--- src/rtl/kf76489_write_sequencer_if.sv ---
// Request and chip-side bus of the KF76489 write sequencer.
// The master side is the requesters plus the PSG; the slave side is the sequencer.
interface kf76489_write_sequencer_if;
   logic [1:0]       req_valid;
   logic [1:0][2:0]  req_addr;
   logic [1:0][9:0]  req_data;
   logic [1:0]       req_ready;
   logic             READY;
   logic             CE_N;
   logic             WE_N;
   logic [7:0]       D_OUT;
   logic             busy;
   logic             grant_id;

   modport master (
      output req_valid, req_addr, req_data, READY,
      input  req_ready, CE_N, WE_N, D_OUT, busy, grant_id
   );

   modport slave (
      input  req_valid, req_addr, req_data, READY,
      output req_ready, CE_N, WE_N, D_OUT, busy, grant_id
   );
endinterface

--- src/rtl/kf76489_write_sequencer.sv ---
// Round-robin write sequencer for the KF76489 PSG: arbitrates two requesters,
// encodes each register write into one or two bytes and strobes them out.
module kf76489_write_sequencer #(
   parameter int MIN_STROBE = 64,
   parameter int GAP        = 2
) (
   input logic                      clock,
   input logic                      reset,
   kf76489_write_sequencer_if.slave bus
);
   typedef enum logic [1:0] {IDLE, SETUP, STROBE, RELEASE} state_t;

   localparam logic [7:0] STROBE_MIN = 8'(MIN_STROBE);
   localparam logic [3:0] GAP_LEN    = 4'(GAP);

   state_t      state_reg, state_next;
   logic [7:0]  strobe_cnt_reg, strobe_cnt_next;
   logic [3:0]  gap_cnt_reg, gap_cnt_next;
   logic        byte_idx_reg, byte_idx_next;
   logic        rr_reg;
   logic        grant_reg;
   logic [2:0]  addr_reg;
   logic [9:0]  data_reg;
   logic        ce_n_reg;

   logic        sel;
   logic        accept;
   logic        two_byte;
   logic [7:0]  cur_byte;

   // A lone requester always wins; the pointer only breaks ties.
   always_comb begin
      sel = rr_reg;
      if (bus.req_valid == 2'b01)
         sel = 1'b0;
      else if (bus.req_valid == 2'b10)
         sel = 1'b1;
   end

   assign accept = (state_reg == IDLE) && !reset && (bus.req_valid != 2'b00);

   generate
      for (genvar gi = 0; gi < 2; gi++) begin : g_ready
         assign bus.req_ready[gi] = accept && (sel == 1'(gi));
      end
   endgenerate

   function automatic logic [7:0] encode(input logic [2:0] a, input logic [9:0] d,
                                         input logic second);
      logic [3:0] reg_field;
      reg_field = {a[0], a[1], a[2], 1'b1};
      if (second)
         return {d[4], d[5], d[6], d[7], d[8], d[9], 2'b00};
      if (a == 3'd6)
         return {d[1], d[0], d[2], 1'b0, reg_field};
      return {d[0], d[1], d[2], d[3], reg_field};
   endfunction

   assign two_byte = !addr_reg[0] && (addr_reg != 3'd6);
   assign cur_byte = encode(addr_reg, data_reg, byte_idx_reg);

   always_comb begin
      state_next      = state_reg;
      strobe_cnt_next = strobe_cnt_reg;
      gap_cnt_next    = gap_cnt_reg;
      byte_idx_next   = byte_idx_reg;
      case (state_reg)
         IDLE: begin
            if (accept) begin
               state_next    = SETUP;
               byte_idx_next = 1'b0;
            end
         end
         SETUP: begin
            state_next      = STROBE;
            strobe_cnt_next = 8'd1;
         end
         STROBE: begin
            if (strobe_cnt_reg >= STROBE_MIN && bus.READY) begin
               state_next   = RELEASE;
               gap_cnt_next = 4'd1;
            end else if (strobe_cnt_reg != 8'hFF) begin
               strobe_cnt_next = strobe_cnt_reg + 8'd1;
            end
         end
         RELEASE: begin
            if (gap_cnt_reg >= GAP_LEN) begin
               // The data byte follows without returning to IDLE, so no other
               // requester can slip in between latch and data byte.
               if (two_byte && !byte_idx_reg) begin
                  state_next    = SETUP;
                  byte_idx_next = 1'b1;
               end else begin
                  state_next = IDLE;
               end
            end else begin
               gap_cnt_next = gap_cnt_reg + 4'd1;
            end
         end
         default: state_next = IDLE;
      endcase
   end

   always_ff @(posedge clock or posedge reset) begin
      if (reset) begin
         state_reg      <= IDLE;
         strobe_cnt_reg <= 8'd0;
         gap_cnt_reg    <= 4'd0;
         byte_idx_reg   <= 1'b0;
         rr_reg         <= 1'b0;
         grant_reg      <= 1'b0;
         addr_reg       <= 3'd0;
         data_reg       <= 10'd0;
         ce_n_reg       <= 1'b1;
      end else begin
         state_reg      <= state_next;
         strobe_cnt_reg <= strobe_cnt_next;
         gap_cnt_reg    <= gap_cnt_next;
         byte_idx_reg   <= byte_idx_next;
         // Registered strobe keeps CE_N/WE_N glitch-free across state changes.
         ce_n_reg       <= (state_next != STROBE);
         if (accept) begin
            addr_reg  <= bus.req_addr[sel];
            data_reg  <= bus.req_data[sel];
            grant_reg <= sel;
            rr_reg    <= ~sel;
         end
      end
   end

   assign bus.CE_N     = ce_n_reg;
   assign bus.WE_N     = ce_n_reg;
   assign bus.D_OUT    = (state_reg == IDLE) ? 8'hFF : cur_byte;
   assign bus.busy     = (state_reg != IDLE);
   assign bus.grant_id = grant_reg;
endmodule
--- src/flat_wrapper.sv ---
// flat-port wrapper written by rule: the top's interface ports become plain ports
module kf76489_write_sequencer_flat 
#(
   parameter int MIN_STROBE = 64,
   parameter int GAP        = 2
)
  (clock, reset, bus_req_valid, bus_req_addr, bus_req_data, bus_READY, bus_req_ready, bus_CE_N, bus_WE_N, bus_D_OUT, bus_busy, bus_grant_id);
  kf76489_write_sequencer_if bus_i ();
  input logic clock;
  input logic reset;
  input wire logic [$bits(bus_i.req_valid)-1:0] bus_req_valid;
  input wire logic [$bits(bus_i.req_addr)-1:0] bus_req_addr;
  input wire logic [$bits(bus_i.req_data)-1:0] bus_req_data;
  input wire logic [$bits(bus_i.READY)-1:0] bus_READY;
  output wire logic [$bits(bus_i.req_ready)-1:0] bus_req_ready;
  output wire logic [$bits(bus_i.CE_N)-1:0] bus_CE_N;
  output wire logic [$bits(bus_i.WE_N)-1:0] bus_WE_N;
  output wire logic [$bits(bus_i.D_OUT)-1:0] bus_D_OUT;
  output wire logic [$bits(bus_i.busy)-1:0] bus_busy;
  output wire logic [$bits(bus_i.grant_id)-1:0] bus_grant_id;
  assign bus_i.req_valid = bus_req_valid;
  assign bus_i.req_addr = bus_req_addr;
  assign bus_i.req_data = bus_req_data;
  assign bus_i.READY = bus_READY;
  assign bus_req_ready = bus_i.req_ready;
  assign bus_CE_N = bus_i.CE_N;
  assign bus_WE_N = bus_i.WE_N;
  assign bus_D_OUT = bus_i.D_OUT;
  assign bus_busy = bus_i.busy;
  assign bus_grant_id = bus_i.grant_id;
  kf76489_write_sequencer #(.MIN_STROBE(MIN_STROBE), .GAP(GAP)) u_core (.clock(clock), .reset(reset), .bus(bus_i));
endmodule
--- config.mk ---
export PLATFORM = asap7
export DESIGN_NAME = kf76489_write_sequencer_flat
export DESIGN_NICKNAME = d
export VERILOG_FILES = /design/src/rtl/kf76489_write_sequencer_if.sv /design/src/rtl/kf76489_write_sequencer.sv /design/src/flat_wrapper.sv
export SDC_FILE = /design/constraint.sdc
export NUM_CORES = 1
export LEC_CHECK = 0
export BUFFER_PORTS_ARGS = -buffer_cell BUFx2_ASAP7_75t_R
export CAP_MARGIN = 20
export CELL_PAD_IN_SITES_DETAIL_PLACEMENT = 1
export CELL_PAD_IN_SITES_GLOBAL_PLACEMENT = 1
export CORE_MARGIN = 1.5
export CORE_UTILIZATION = 44
export CORNER = TC
export CTS_BUF_LIST = BUFx16f_ASAP7_75t_R
export DETAILED_ROUTE_END_ITERATION = 7
export GPL_TIMING_DRIVEN = 0
export HOLD_SLACK_MARGIN = 12.0
export PLACE_DENSITY = 0.77
export SKIP_CTS_REPAIR_TIMING = 1
export SLEW_MARGIN = 20
export SYNTH_ARGS = -nofsm -noshare
export SYNTH_HDL_FRONTEND = slang
export SYNTH_SLANG_ARGS = --single-unit
--- constraint.sdc ---
# times in ps, capacitances in fF
create_clock -name clock -period 370 [get_ports clock]
set_input_delay 37 -clock clock [delete_from_list [all_inputs] [get_ports clock]]
set_output_delay 37 -clock clock [all_outputs]
set_load 0.5 [all_outputs]
--- asap7_excerpts/config.mk ---
# From asap7/config.mk (excerpt)
# The design's config.mk overrides what is set with ?=.
export DONT_USE_CELLS          = *x1p*_ASAP7* *xp*_ASAP7*
export DONT_USE_CELLS          += SDF* ICG*
export PLACE_DENSITY ?= 0.60
export MIN_ROUTING_LAYER       ?= M2
export MIN_CLK_ROUTING_LAYER   ?= M4
export MAX_ROUTING_LAYER       ?= M7
--- asap7_excerpts/tech.lef ---
# From asap7/lef/asap7_tech_1x_201209.lef (excerpt)
LAYER M2
  TYPE ROUTING ;
  DIRECTION HORIZONTAL ;
  WIDTH 0.018 ;
  PITCH 0.045 0.036 ;
END M2
LAYER M3
  TYPE ROUTING ;
  DIRECTION VERTICAL ;
  PITCH 0.036 ;
  WIDTH 0.018 ;
END M3
LAYER M4
  TYPE ROUTING ;
  DIRECTION HORIZONTAL ;
  PITCH 0.048 ;
  WIDTH 0.024 ;
END M4
LAYER M5
  TYPE ROUTING ;
  DIRECTION VERTICAL ;
  PITCH 0.048 ;
  WIDTH 0.024 ;
END M5
LAYER M6
  TYPE ROUTING ;
  DIRECTION HORIZONTAL ;
  PITCH 0.064 ;
  WIDTH 0.032 ;
END M6
LAYER M7
  TYPE ROUTING ;
  DIRECTION VERTICAL ;
  PITCH 0.064 ;
  WIDTH 0.032 ;
  TYPE ROUTING ;
  DIRECTION VERTICAL ;
END M7
# From asap7/lef/asap7sc7p5t_28_R_1x_220121a.lef (excerpt)
SITE asap7sc7p5t
  CLASS CORE ;
  SIZE 0.054 BY 0.270 ;
END asap7sc7p5t
--- asap7_excerpts/setRC.tcl ---
# From asap7/setRC.tcl (excerpt)
# kohm/um and fF/um, for estimates until the routed wires are extracted.
set_layer_rc -layer M2 -resistance 4.62311E-02 -capacitance 1.84542E-01
set_layer_rc -layer M3 -resistance 3.63251E-02 -capacitance 1.53955E-01
set_layer_rc -layer M4 -resistance 2.03083E-02 -capacitance 1.89434E-01
set_layer_rc -layer M5 -resistance 1.93005E-02 -capacitance 1.71593E-01
set_layer_rc -layer M6 -resistance 1.18619E-02 -capacitance 1.76146E-01
set_layer_rc -layer M7 -resistance 1.25311E-02 -capacitance 1.47030E-01
set_wire_rc -signal -resistance 3.23151E-02 -capacitance 1.73323E-01
set_wire_rc -clock -resistance 5.13971E-02 -capacitance 1.44549E-01
--- asap7_excerpts/cells.lib ---
/* Excerpt of the cell library that the flow read, with its values unchanged. Cells: for some kinds
   of gate, the type with the most instances after synthesis of run 1. It also covers part of the
   worst setup path after layout of run 1. Delay tables are given for some arcs of that path, cut to
   the rows and columns near its slews and loads. Further tables are examples, with their first few
   index points only. All files have the units and conditions of the first. Other cells, attributes
   and tables are omitted. */
/* asap7/lib/NLDM/asap7sc7p5t_INVBUF_RVT_TT_nldm_220122.lib.gz */
library (asap7sc7p5t_INVBUF_RVT_TT_nldm_211120) {
  delay_model : table_lookup;
  capacitive_load_unit (1,ff);
  leakage_power_unit : "1pW";
  time_unit : "1ps";
  voltage_unit : "1V";
  input_threshold_pct_fall : 50;
  input_threshold_pct_rise : 50;
  nom_temperature : 25;
  nom_voltage : 0.7;
  output_threshold_pct_fall : 50;
  output_threshold_pct_rise : 50;
  slew_lower_threshold_pct_fall : 10;
  slew_lower_threshold_pct_rise : 10;
  slew_upper_threshold_pct_fall : 90;
  slew_upper_threshold_pct_rise : 90;
  operating_conditions (PVT_0P7V_25C) {
    process : 1;
    temperature : 25;
    voltage : 0.7;
  }
  lu_table_template (delay_template_7x7_x1) {
    variable_1 : input_net_transition;
    variable_2 : total_output_net_capacitance;
  }
  cell (BUFx2_ASAP7_75t_R) {
    area : 0.0729;
    pin (Y) {
      direction : output;
      function : "A";
      max_capacitance : 92.16;
      timing () {
        related_pin : "A";
        timing_sense : positive_unate;
        timing_type : combinational;
        cell_fall (delay_template_7x7_x1) {
          index_1 ("20, 40");
          index_2 ("1.44, 2.88, 5.76");
          values ( \
            "23.8343, 26.8191, 32.0155", \
            "30.2713, 33.4216, 38.7057" \
          );
        }
      }
    }
    pin (A) {
      direction : input;
      capacitance : 0.534279;
    }
  }
  cell (INVx1_ASAP7_75t_R) {
    area : 0.04374;
    leakage_power () {
      value : 51.1588;
    }
    pin (Y) {
      direction : output;
      function : "!A";
      max_capacitance : 46.08;
    }
    pin (A) {
      direction : input;
      capacitance : 0.619928;
    }
  }
}
/* asap7/lib/NLDM/asap7sc7p5t_SEQ_RVT_TT_nldm_220123.lib */
library (asap7sc7p5t_SEQ_RVT_TT_nldm_220123) {
  lu_table_template (delay_template_7x7) {
    variable_1 : input_net_transition;
    variable_2 : total_output_net_capacitance;
  }
  power_lut_template (passive_power_template_7x1) {
    variable_1 : input_transition_time;
  }
  cell (DFFASRHQNx1_ASAP7_75t_R) {
    area : 0.37908;
    leakage_power () {
      value : 288.555;
    }
    pin (QN) {
      direction : output;
      function : "IQN";
      max_capacitance : 46.08;
      timing () {
        related_pin : "CLK";
        timing_sense : non_unate;
        timing_type : rising_edge;
        cell_fall (delay_template_7x7) {
          index_1 ("5, 10");
          index_2 ("2.88, 5.76");
          values ( \
            "67.2161, 80.6453", \
            "68.9454, 82.3745" \
          );
        }
      }
    }
    pin (CLK) {
      direction : input;
      capacitance : 0.462899;
      internal_power () {
        when : "(!D * !RESETN * !SETN * !QN)";
        rise_power (passive_power_template_7x1) {
          index_1 ("5, 10");
          values ( \
            "0.267014, 0.264108" \
          );
        }
      }
    }
    pin (D) {
      direction : input;
      capacitance : 0.561679;
    }
    pin (RESETN) {
      direction : input;
      capacitance : 0.73979;
    }
    pin (SETN) {
      direction : input;
      capacitance : 1.07945;
    }
    ff (IQN,IQNN) {
      clear : "!SETN";
      clocked_on : "CLK";
      next_state : "!D";
      preset : "!RESETN";
    }
  }
}
/* asap7/lib/NLDM/asap7sc7p5t_SIMPLE_RVT_TT_nldm_211120.lib.gz */
library (asap7sc7p5t_SIMPLE_RVT_TT_nldm_211120) {
  lu_table_template (delay_template_7x7_x1) {
    variable_1 : input_net_transition;
    variable_2 : total_output_net_capacitance;
  }
  power_lut_template (power_template_7x7_x1) {
    variable_1 : input_transition_time;
    variable_2 : total_output_net_capacitance;
  }
  cell (AND2x2_ASAP7_75t_R) {
    area : 0.08748;
    leakage_power () {
      value : 149.786;
    }
    pin (Y) {
      direction : output;
      function : "(A * B)";
      max_capacitance : 92.16;
      internal_power () {
        related_pin : "B";
        rise_power (power_template_7x7_x1) {
          index_1 ("5, 10, 20");
          index_2 ("1.44, 2.88");
          values ( \
            "0.175097, 0.183024", \
            "0.171715, 0.179555", \
            "0.165623, 0.170173" \
          );
        }
      }
    }
    pin (A) {
      direction : input;
      capacitance : 0.483326;
    }
    pin (B) {
      direction : input;
      capacitance : 0.526322;
    }
  }
  cell (NAND2x1_ASAP7_75t_R) {
    area : 0.08748;
    leakage_power () {
      value : 91.2355;
    }
    pin (Y) {
      direction : output;
      function : "(!A) + (!B)";
      max_capacitance : 46.08;
    }
    pin (A) {
      direction : input;
      capacitance : 0.990183;
    }
    pin (B) {
      direction : input;
      capacitance : 0.990331;
    }
  }
  cell (NAND2x2_ASAP7_75t_R) {
    area : 0.1458;
    pin (Y) {
      direction : output;
      function : "(!A) + (!B)";
      max_capacitance : 92.16;
      timing () {
        related_pin : "A";
        timing_sense : negative_unate;
        timing_type : combinational;
        cell_rise (delay_template_7x7_x1) {
          index_1 ("40, 80");
          index_2 ("5.76, 11.52");
          values ( \
            "32.0861, 43.7188", \
            "43.8463, 58.3173" \
          );
        }
      }
    }
    pin (A) {
      direction : input;
      capacitance : 1.92205;
    }
    pin (B) {
      direction : input;
      capacitance : 2.03952;
    }
  }
  cell (NOR2x1_ASAP7_75t_R) {
    area : 0.08748;
    pin (Y) {
      direction : output;
      function : "(!A * !B)";
      max_capacitance : 46.08;
      timing () {
        related_pin : "A";
        timing_sense : negative_unate;
        timing_type : combinational;
        cell_fall (delay_template_7x7_x1) {
          index_1 ("10, 20, 40");
          index_2 ("0.72, 1.44");
          values ( \
            "10.4794, 12.9493", \
            "13.661, 16.4268", \
            "18.1092, 21.9899" \
          );
        }
      }
    }
    pin (A) {
      direction : input;
      capacitance : 1.00136;
    }
    pin (B) {
      direction : input;
      capacitance : 1.01718;
    }
  }
}
* After elaboration in Yosys (flattened, before gate mapping)
Index checks and enable logic that the tools add are counted.
Storage, ports and cells: register bits 31, word-level logic and storage cells 79
Operators by class: add/subtract/negate cells 2, magnitude comparators 3, equality and inequality tests 16, muxes and demuxes 29, bitwise gates (word level) 1, reduce and logical (&&, ||, !) cells 19
Operators with widths (number):
- two-way mux 8 bit | 7
- two-way mux 10 bit | 2
- one-hot mux 8 bit (2 select lines) | 1
- != test 2 x 1 -> 1 bit, second input constant | 5
- nonzero test 2 bit | 5
- two-way mux 1 bit | 9
- adder 8 x 1 -> 8 bit, second input constant | 1
- >= comparator 8 x 7 -> 1 bit, second input constant | 1
- two-way mux 4 bit | 2
- != test 8 bit, second input constant | 1
- one-hot mux 2 bit (4 select lines) | 1
- one-hot mux 4 bit (2 select lines) | 1
- logical AND 1 bit | 7
- equality test 2 bit, second input constant | 3
- two-way mux 2 bit | 3
- two-way mux 3 bit | 2
- != test 2 bit, second input constant | 3
- AND reduction 3 bit | 2
- adder 4 x 1 -> 4 bit, second input constant | 1
- equality test 2 x 1 -> 1 bit, second input constant | 2
- >= comparator 4 x 2 -> 1 bit, second input constant | 1
- AND reduction 4 bit | 1
- equality test 3 bit, second input constant | 1
- zero test 1 bit | 3
- other kinds (5) | 5

* Depth between registers and ports, before layout
Gate-level depths: netlist of run 1.
depth in word-level cells 7, gate-level depth with buffers 7

* Least setup slack after synthesis of run 1
No wires, ideal clock.
path type register to register, from register u_core.strobe_cnt_reg[1], to register u_core.strobe_cnt_reg[1], arrival 250.7 ps, required time 342.2 ps, slack 91.6 ps, stages on the path, launching flop included 5, buffers on the path 0, clock period less this slack 278.4 ps, cells stage by stage DFFASRHQNx1 -> OR4x1 -> OR5x2 -> OA211x2 -> OAI22x1
On the way: word-level cells in the longest chain between the ends 4, elaborated cells between the ends (all ways) 10, classes of those cells add/sub (1); order compare (1); eq/ne (3); mux (3); reduce/logical (2)
Ends and longest elaborated chain:
- start: declaration | line kf76489_write_sequencer.sv:17 | logic [7:0] strobe_cnt_reg, strobe_cnt_next;
- start signal: assignment | line kf76489_write_sequencer.sv:117 | strobe_cnt_reg <= strobe_cnt_next;
- adder 8 x 1 -> 8 bit / >= comparator 8 x 7 -> 1 bit (equally long branches) | line kf76489_write_sequencer.sv:83, kf76489_write_sequencer.sv:79
- two-way mux 8 bit / logical AND 1 bit (equally long branches) | line kf76489_write_sequencer.sv:82, kf76489_write_sequencer.sv:79
- two-way mux 8 bit / != test 2 bit (equally long branches)
- one-hot mux 8 bit (2 select lines) / AND reduction 3 bit (equally long branches)
Parallel ways exist; a longest one is shown, timed or not. The select of a mux whose other input is x is not followed. A chain may end at the register's enable or synchronous reset.

* Worst setup path after layout of run 1
from register u_core.state_reg[0], to output bus_req_ready[0]
On the way: word-level cells in the longest chain between the ends 4
Ends and longest elaborated chain:
- start: declaration | line kf76489_write_sequencer.sv:16 | state_t state_reg, state_next;
- start signal: assignment | line kf76489_write_sequencer.sv:116 | state_reg <= state_next;
- zero test 2 bit | line kf76489_write_sequencer.sv:40 | assign accept = (state_reg == IDLE) && !reset && (bus.req_valid != 2'b00);
- logical AND 1 bit (2 in series) | line kf76489_write_sequencer.sv:40
- logical AND 1 bit | line kf76489_write_sequencer.sv:44 | assign bus.req_ready[gi] = accept && (sel == 1'(gi));
- end: declaration | line flat_wrapper.sv:15 | output wire logic [$bits(bus_i.req_ready)-1:0] bus_req_ready;
Every way passes these cells.

* The excerpt's cells in the synthesized netlist of run 1
Cells by type:
- AND2x2 | number 32, total area 2.799 um2
- DFFASRHQNx1 | number 31, total area 11.751 um2
- NAND2x1 | number 25, total area 2.187 um2
- INVx1 | number 17, total area 0.744 um2
- NOR2x1 | number 13, total area 1.137 um2
- BUFx2 | number 7, total area 0.510 um2
- NAND2x2 | number 1, total area 0.146 um2
- other types (25) | number 78, total area 9.842 um2
- total | number 204, total area 29.116 um2

* Cell delays on the worst setup path of the routed design of run 1
Loads are pin plus wire capacitance. Wire resistance can move a delay away from a plain table lookup.
Launch: path type register to output, launch clock arrival 39.0 ps
Arcs:
- DFFASRHQNx1 | timing arc CLK to QN, edge in and out rise to fall, input wire delay 0.0 ps, input slew 9.6 ps, fanout 4, load capacitance 4.94 fF, cell delay 78.1 ps
- NAND2x2 | timing arc A to Y, edge in and out fall to rise, input wire delay 0.4 ps, input slew 54.0 ps, fanout 7, load capacitance 7.03 fF, cell delay 38.5 ps
- OR3x1 | timing arc B to Y, edge in and out rise to rise, input wire delay 1.6 ps, input slew 47.1 ps, fanout 4, load capacitance 2.86 fF, cell delay 32.6 ps
- BUFx3 | timing arc A to Y, edge in and out rise to rise, input wire delay 0.2 ps, input slew 29.2 ps, fanout 10, load capacitance 11.09 fF, cell delay 36.2 ps
- NOR2x1 | timing arc A to Y, edge in and out rise to fall, input wire delay 0.4 ps, input slew 38.3 ps, fanout 2, load capacitance 1.39 fF, cell delay 21.2 ps
- BUFx2 | timing arc A to Y, edge in and out fall to fall, input wire delay 0.1 ps, input slew 21.2 ps, fanout 1, load capacitance 0.77 fF, cell delay 22.8 ps
At the end point: arrival 271.2 ps, required time 333.0 ps, slack 61.8 ps

==> results of run 1 <==
==> worst paths after layout <==
kind / endpoint / slack (ps) / cells past startpoint / startpoint
worst max-delay path: bus_req_ready[0] / 62 / 5 / u_core.state_reg[0]$_DFF_PP0_
worst min-delay path: u_core.bus.grant_id$_DFFE_PP0P_ / 32 / 2 / reset
worst max register to register: u_core.strobe_cnt_reg[1]$_DFFE_PP0P_ / 83 / 4 / u_core.strobe_cnt_reg[2]$_DFFE_PP0P_
worst min register to register: u_core.gap_cnt_reg[3]$_DFFE_PP0P_ / 61 / 1 / u_core.gap_cnt_reg[3]$_DFFE_PP0P_
max in group asynchronous: u_core.bus.CE_N$_DFF_PP1_ / 272 / 2 / reset
min in group clock: u_core.addr_reg[2]$_DFFE_PP0P_ / 40 / 3 / bus_req_addr[5]
==> power breakdown <==
group          switching, mW  leakage, nW  internal, mW
Sequential            0.0411         5.37         0.155
Combinational          0.149         17.7         0.165
Clock                 0.0452         2.74        0.0954
==> synthesized netlist by cell type <==
library cell / n
INVx1: 17
NAND2x2: 1
OAI21x1: 2
XOR2x2: 1
INVx2: 1
BUFx2: 7
AO221x1: 2
NOR2x1: 13
OR5x1: 1
OR4x1: 3
AOI22x1: 1
OR5x2: 1
AND4x1: 2
DFFASRHQNx1: 31
OA31x2: 13
AND2x2: 32
BUFx3: 3
OR2x2: 2
AOI21x1: 5
MAJx2: 2
OA211x2: 3
BUFx6f: 1
AND3x1: 4
NAND2x1: 25
AND5x1: 1
OR3x1: 7
OAI22x1: 3
OA21x2: 7
AO22x1: 1
AO21x1: 10
NAND3x2: 1
TIEHIx1: 1
==> per-stage QoR <==
| stage | total power [mW] | hold slack (ps) | worst slack, ps | instance area [um^2] | util, % |
|---|---|---|---|---|---|
| finish | 0.650 | 31.9 | 61.8 | 37.1 | 58.6 |
| global route | 0.679 | 35.1 | 50.1 | 37.1 | 58.6 |
| CTS | 0.656 | 32.9 | 59.8 | 37.1 | 58.6 |
| detailed placement | 0.513 | 60.6 | 80.2 | 35.3 | 55.7 |
| floorplan | 0.446 | 56.5 | 91.6 | 30.4 | - |
| global placement | 0.510 | 59.3 | 81.1 | 35.3 | 55.7 |
==> worst reg2reg max path: stages, from the launching register on <==
cell,delay (ps)
DFFASRHQNx1,78
OR4x1,53
OR5x2,72
OA211x2,48
OAI22x1,14
==> routing by layer <==
| metal | track usage, % | vias to the layer above |
|---|---|---|
| M1 | - | 816 |
| M2 | 12.8 | 1159 |
| M3 | 13.1 | 80 |
| M4 | 2.95 | 24 |
| M5 | 2.31 | 0 |
| M6 | 0 | 0 |
| M7 | 0 | - |
==> cells by family after synthesis <==
kind of cell	synth area share, %
AOI/OAI and AO/OA	22.7
xor gates and xnor gates	0.551
adders and majority gates	0.901
buffers and inverters	5.91
DFF	40.4
other	0.150
and+or+nand+nor	29.4
==> area by class of cell <==
class                   instances  area (um^2)  area share [%]
tie cells                      31         1.36            3.65
well taps                      58         1.69            4.55
inverters                      18        0.816            2.20
clock inverters                 3        0.190           0.510
plain buffers                  11        0.919            2.47
flip-flops and latches         31         11.8            31.6
multi-input cells             143         15.6            42.0
repair buffers                 44         3.21            8.64
clock buffers                   5         1.60            4.32
==> qor.csv, run 1 <==
metric,value,unit
status,"finished, final reports clean",
TritonRoute pass-1 iters,4,
Final ANT Viol Nets,0,
Total Neg Setup Slack,0,ps
H-Tree Depth,2,
nature of the critical path endpoint,output pin,
Bufs and invs on worst path,2,
Clock Skews,2.65,ps
worst path cell trace,NAND2x2 -> OR3x1 -> BUFx3 -> NOR2x1 -> BUFx2,
global-route wire length before repair,1020,um
CP Class,flop to output pin,
Max IR drop VDD,0.00385,V
DR WL/cell,1.76,um
synthesis-to-finish area growth,27.5,%
wire length on M2,230,um
Final min period,308,ps
P_leak,25.8,nW
synth top area cells,"DFFASRHQNx1 40%, OA31x2 9.8%, AND2x2 9.6%, NAND2x1 7.5%, NOR2x1 3.9%",
vias in the first global route,2121,
violation count after the first detailed-route iteration,56,
worst skew pair latency,40,ps
Crit path max-delay family,simple AND/OR/NAND/NOR gates,
Max Freq,3.25,GHz
Vias/cell,6.04,
# IOs,45,
Max-cap violations,0,
setup violators final,0,
max reg flops,10,
Placed Cells,336,
Worst path slowest cell,DFFASRHQNx1,
Syn Area/Cell,0.143,um^2
Antenna Diode Count,0,
Clock Path Buffers,2,
Syn Std Cell Area,29.1,um^2
cts bufs inserted,5,
"most common cell after layout, fill and taps aside",BUFx2,
worst slew pin tran,138,ps
"slowest stage delay, CP",78,ps
final std cells w/o fill,344,
cell taking the most area after synthesis,DFFASRHQNx1,
core region area,63.4,um^2
Die H,11.1,um
final hold viol count,0,
max_slew headroom,56.9,%
RSZ-0062 raised after global routing,no,
gpl congestion,0.530,
GR Util All Layers,6.42,%
Pwr per Cell Area,17500,mW/mm^2
Top Layer Used,M5,
fillcell total,477,
CP max FO,10,
Final Cycle Share,83.3,%
final net count,316,
Mapped Cells,204,
# rows,29,
top cell type's share of synthesized area,40.4,%
count of pins over their slew limit,0,
M4 wire len,50,um
die area,124,um^2
class of the worst hold path,primary input to async pin,
Yosys reg bits,31,
GR Overflow Total,0,
Sinks on Clock Net,31,
WP data required,333,ps
vias,2079,
routed wire length,604,um
Port Buffers,44,
Final HPWL DP,470,um
critical path data arrival time,271,ps
CTS tree,built,
most frequent cells in the layout,"51 x BUFx2, 32 x AND2x2, 31 x DFFASRHQNx1, 31 x TIEHIx1, 25 x NAND2x1",
Netlist cell types,32,
CTS root buffer,BUFx16f,
Starting Density,45.9,%
M3 routed WL,293,um
DRC,0,
share of cells above drive strength 1,44.8,%
largest net degree at the start of global routing,32,
sequential fraction of the synthesis area,40.4,%
Clock Pin Slew Worst Setup and Hold Paths,10,ps
startpoint types,flop,
chip width,11.1,um
Yosys warning count,1,
Note: power is estimated with default switching activity, not from simulation.
==> run 2, diff against run 1 <==
- CORE_UTILIZATION: 44 -> 40
- PLACE_DENSITY: 0.77 -> 0.74
- clock period: 370 -> 279 ps (I/O delays scaled with it)
==> run 2 against run 1 <==
- first-iteration DRC count down 61%
- total power increased by 40%
- final cell count increased by 7.0%
- worst setup slack got worse by 59 ps
- utilization decreased by 3.4 points
- die area increased by 7.3%
- hold slack got worse by 9.9 ps
- clock power grew 34%
- clock-buffer cell count stayed put
- clock skew shrank 0.13 ps
- wire length grew 3.6%
==> qor.csv, run 2 (synthesis results as in run 1) <==
metric,value,unit,change
status,"finished, final reports clean",,
"slowest stage delay, CP",68,ps,-10 ps
gpl congestion,0.526,,-0.85%
WP data required,296,ps,-37 ps
Clock Path Buffers,2,,unchanged
CTS root buffer,BUFx16f,,
total power,0.913,mW,+40%
DR WL/cell,1.70,um,-3.1%
largest net degree at the start of global routing,32,,unchanged
critical path data arrival time,293,ps,+22 ps
Sinks on Clock Net,31,,unchanged
DRC,0,,unchanged
startpoint types,flop,,
Clock Pin Slew Worst Setup and Hold Paths,10,ps,about the same
Antenna Diode Count,0,,unchanged
nature of the critical path endpoint,flop,,
CP Class,flop to flop,,
vias in the first global route,2138,,+0.80%
routed wire length,626,um,+3.6%
Place WS,-10.0,ps,-90.2 ps
Max-cap violations,0,,unchanged
TritonRoute pass-1 iters,2,,-2
class of the worst hold path,primary input to async pin,,
GR Overflow Total,0,,unchanged
"most common cell after layout, fill and taps aside",BUFx2,,
Final min period,276,ps,
Max Freq,3.63,GHz,
die area,133,um^2,+7.3%
# rows,31,,+6.9%
synthesis-to-finish area growth,34.4,%,
Port Buffers,44,,unchanged
cts bufs inserted,5,,unchanged
worst path cell trace,BUFx3 -> BUFx6f -> INVx2 -> OR5x2 -> OA211x2 -> OAI22x1,,
final std cells w/o fill,368,,+7.0%
Final ANT Viol Nets,0,,unchanged
Pwr per Cell Area,23300,mW/mm^2,+33%
Starting Density,41.0,%,-4.9 points
violation count after the first detailed-route iteration,22,,-61%
global-route wire length before repair,1000,um,-2.1%
setup violators final,0,,unchanged
max reg flops,10,,unchanged
# IOs,45,,unchanged
chip width,11.5,um,+3.6%
Max IR drop VDD,0.00479,V,+24%
GR Util All Layers,5.75,%,-0.67 points
H-Tree Depth,2,,unchanged
Worst path slowest cell,OR5x2,,
P_leak,28.9,nW,+12%
Clock Skews,2.52,ps,-0.131 ps
core region area,71.0,um^2,+12%
Die H,11.5,um,+3.6%
CP max FO,7,,-3
final hold viol count,0,,unchanged
worst slew pin tran,139,ps,+1.24 ps
setup ws final,3.28,ps,-58.6 ps
Vias/cell,5.96,,-1.4%
CTS tree,built,,
most frequent cells in the layout,"51 x BUFx2, 32 x AND2x2, 31 x DFFASRHQNx1, 31 x TIEHIx1, 25 x NAND2x1",,
final net count,336,,+6.3%
share of cells above drive strength 1,48.7,%,+3.9 points
Placed Cells,340,,+1.2%
vias,2192,,+5.4%
worst skew pair latency,40,ps,about the same
max_slew headroom,56.5,%,-0.39 points
count of pins over their slew limit,0,,unchanged
Final Cycle Share,98.8,%,
Final HPWL DP,466,um,-0.70%
[run 2: changes by cell type in the layout (fill, tap and decap cells not counted), sizes merged]
cell	delta
BUF	+20
[run 2: power breakdown]
| group | switching [mW] | internal [mW] | total (mW) |
|---|---|---|---|
| Sequential | 0.0486 | 0.205 | 0.254 |
| Clock | 0.0621 | 0.127 | 0.189 |
| Combinational | 0.214 | 0.256 | 0.470 |
[run 2: final timing paths]
path / startpoint / to / slack (ps) / depth (start not counted)
worst max-delay path: u_core.state_reg[0]$_DFF_PP0_ / u_core.strobe_cnt_reg[2]$_DFFE_PP0P_ / 3 / 6
worst min-delay path: reset / u_core.rr_reg$_DFFE_PP0P_ / 22 / 2
worst max register to register: u_core.state_reg[0]$_DFF_PP0_ / u_core.strobe_cnt_reg[2]$_DFFE_PP0P_ / 3 / 6
worst min register to register: u_core.gap_cnt_reg[3]$_DFFE_PP0P_ / u_core.gap_cnt_reg[3]$_DFFE_PP0P_ / 59 / 1
max in group asynchronous: reset / u_core.bus.CE_N$_DFF_PP1_ / 192 / 2
min in group clock: bus_req_data[14] / u_core.data_reg[4]$_DFFE_PP0P_ / 31 / 3
[run 2: stage by stage]
| stage | hold slack [ps] | TNS (ps) | utilization (%) | area, um^2 |
|---|---|---|---|---|
| after floorplan | 56.5 | 0 | - | 30.4 |
| after global placement | 58.4 | -21.6 | 49.9 | 35.4 |
| after detailed placement | 59.9 | -28.9 | 50.0 | 35.5 |
| after CTS | 23.0 | -43.2 | 52.5 | 37.3 |
| after global routing | 25.5 | -4.83 | 55.1 | 39.1 |
| final | 22.0 | 0 | 55.1 | 39.1 |
[run 2: layout make-up]
class	instances	area [um^2]
Fill cell	537	31.8
Multi-Input combinational cell	143	15.6
Inverter	18	0.846
Tap cell	62	1.81
Clock buffer	5	1.60
Clock inverter	3	0.190
Sequential cell	31	11.8
Timing Repair Buffer	64	4.96
Tie cell	31	1.36
Buffer	11	1.01
[run 2: layer usage]
layer  GRT usage (%)  wire length [um]  vias to the layer above
M7                 0                 0                        -
M6                 0                 0                        0
M5              2.67                34                        0
M4              2.50                45                       22
M3              11.4               299                       86
M2              11.6               247                     1228
M1                 -                 -                      856
[run 2: worst max-delay path: cells and delay by family (launching register included)]
family | cells | cell delay, ps
AO/OA/AOI/OAI | 2 | 61
flip-flops | 1 | 67
buffers and inverters | 3 | 56
AND/OR/NAND/NOR | 1 | 68
==> run 3, diff against run 2 <==
- CORE_MARGIN: 1.5 -> not set
==> run 3 against run 2 <==
- maximum frequency shrank 0.54%
- utilization shrank 0.49 points
- cell area fell by 0.89%
- clock-buffer cell count did not move
- first-iteration DRC count is 36% lower
- combinational power decreased by 3%
- largest cell class unchanged
==> qor.csv, run 3 (synthesis results as in run 1) <==
metric,value,unit,change
total power,0.898,mW,-1.7%
startpoint types,flop,,
Final ANT Viol Nets,0,,unchanged
Clock Pin Slew Worst Setup and Hold Paths,11,ps,about the same
H-Tree Depth,2,,unchanged
synthesis-to-finish area growth,33.2,%,
multi-input logic area,15.6,um^2,unchanged
DR WL/cell,1.63,um,-4.1%
Clock Skews,2.59,ps,+0.0759 ps
Max IR drop VDD,0.00611,V,+27%
GR Overflow Total,0,,unchanged
gpl congestion,0.536,,+1.9%
largest net degree at the start of global routing,32,,unchanged
Vias/cell,5.90,,-0.88%
Starting Density,41.0,%,unchanged
class of the worst hold path,primary input to async pin,,
count of pins over their slew limit,0,,unchanged
status,"finished, final reports clean",,
Pwr per Cell Area,23200,mW/mm^2,-0.77%
Storage cell area,11.8,um^2,unchanged
Clock Path Buffers,2,,unchanged
CTS root buffer,BUFx16f,,
vias,2149,,-2.0%
worst path cell trace,OR4x1 -> OR5x2 -> OA211x2 -> OAI22x1,,
Die H,10.5,um,-8.7%
share of cells above drive strength 1,47.7,%,-1.0 points
worst slew pin tran,145,ps,+5.98 ps
Max Freq,3.61,GHz,-0.54%
routed wire length,594,um,-5.1%
P_leak,28.5,nW,-1.6%
final std cells w/o fill,364,,-1.1%
"slowest stage delay, CP",73,ps,+5 ps
# IOs,45,,unchanged
most frequent cells in the layout,"51 x BUFx2, 32 x AND2x2, 31 x DFFASRHQNx1, 31 x TIEHIx1, 25 x NAND2x1",,
Crit path max-delay family,simple AND/OR/NAND/NOR gates,,
core region area,71.0,um^2,unchanged
final net count,332,,-1.2%
fillcell total,512,,-4.7%
worst skew pair latency,40,ps,about the same
chip width,10.5,um,-8.7%
# rows,31,,unchanged
Sinks on Clock Net,31,,unchanged
Place WS,-10.1,ps,-0.0124 ps
final hold viol count,0,,unchanged
die area,111,um^2,-17%
vias in the first global route,2123,,-0.70%
CP max FO,6,,-1
nature of the critical path endpoint,flop,,
Hold Worst Slack,18.0,ps,-3.97 ps
DRC,0,,unchanged
Port Buffers,44,,unchanged
CP Class,flop to flop,,
Reg2Reg Setup Slack,2,ps,-2 ps
Bufs and invs on worst path,0,,-3
setup violators final,0,,unchanged
cts bufs inserted,5,,unchanged
CTS tree,built,,
Max-cap violations,0,,unchanged
critical path data arrival time,295,ps,+2 ps
WP data required,297,ps,about the same
Worst path slowest cell,DFFASRHQNx1,,
Antenna Diode Count,0,,unchanged
TritonRoute pass-1 iters,2,,unchanged
max reg flops,10,,unchanged
max_slew headroom,54.6,%,-1.9 points
Placed Cells,340,,unchanged
Final min period,277,ps,+1.51 ps
setup ws final,1.77,ps,-1.51 ps
RSZ-0062 raised after global routing,no,,
global-route wire length before repair,971,um,-3.0%
"most common cell after layout, fill and taps aside",BUFx2,,
GR Util All Layers,6.86,%,+1.1 points
Final Cycle Share,99.4,%,+0.54 points
Final HPWL DP,445,um,-4.5%
violation count after the first detailed-route iteration,14,,-36%
[run 3: final timing paths]
check                                                     startpoint                                   end  cells after the start
worst min register to register     u_core.gap_cnt_reg[2]$_DFFE_PP0P_     u_core.gap_cnt_reg[2]$_DFFE_PP0P_                      1
worst max-delay path            u_core.strobe_cnt_reg[3]$_DFFE_PP0P_  u_core.strobe_cnt_reg[1]$_DFFE_PP0P_                      4
worst min-delay path                                           reset             u_core.rr_reg$_DFFE_PP0P_                      2
max in group asynchronous                                      reset             u_core.bus.CE_N$_DFF_PP1_                      2
worst max register to register  u_core.strobe_cnt_reg[3]$_DFFE_PP0P_  u_core.strobe_cnt_reg[1]$_DFFE_PP0P_                      4
min in group clock                                  bus_req_data[16]        u_core.data_reg[6]$_DFFE_PP0P_                      3
[run 3: area by class of cell]
class	count	area share, %
multi-input combinational	143	40.2
sequential	31	30.3
timing repair buffer	60	11.9
tap	62	4.66
clock buffer	5	4.14
tie	31	3.50
buffer	11	2.67
inverter	18	2.11
clock inverter	3	0.489
[run 3: routing by layer]
| layer | wire length (um) | vias to the layer above | global-route usage [%] | part of all wire, % |
|---|---|---|---|---|
| M1 | - | 848 | - | - |
| M3 | 298 | 83 | 14.0 | 50 |
| M6 | 0 | 0 | 0 | 0 |
| M5 | 23 | 0 | 2.60 | 3.9 |
| M4 | 33 | 24 | 2.24 | 5.6 |
| M2 | 239 | 1194 | 14.5 | 40 |
| M7 | 0 | - | 0 | 0 |
[run 3: metrics by stage]
step	util (%)	cell area, um^2	setup TNS, ps
after CTS	52.5	37.3	-42.6
after floorplan	-	30.4	0
after detailed placement	50.0	35.5	-28.5
after global routing	54.6	38.8	0
final	54.6	38.8	0
after global placement	49.9	35.4	-22.6
[run 3: worst reg2reg max path, stage delays in order (launching register included)]
cell         delay (ps)
DFFASRHQNx1          73
OR4x1                51
OR5x2                68
OA211x2              49
OAI22x1              14
[run 3: where the power goes]
group          leakage (nW)  total [mW]  switching [mW]  internal, mW
Clock                  2.74       0.187          0.0610         0.127
Combinational          20.4       0.455           0.208         0.247
Sequential             5.37       0.255          0.0496         0.205
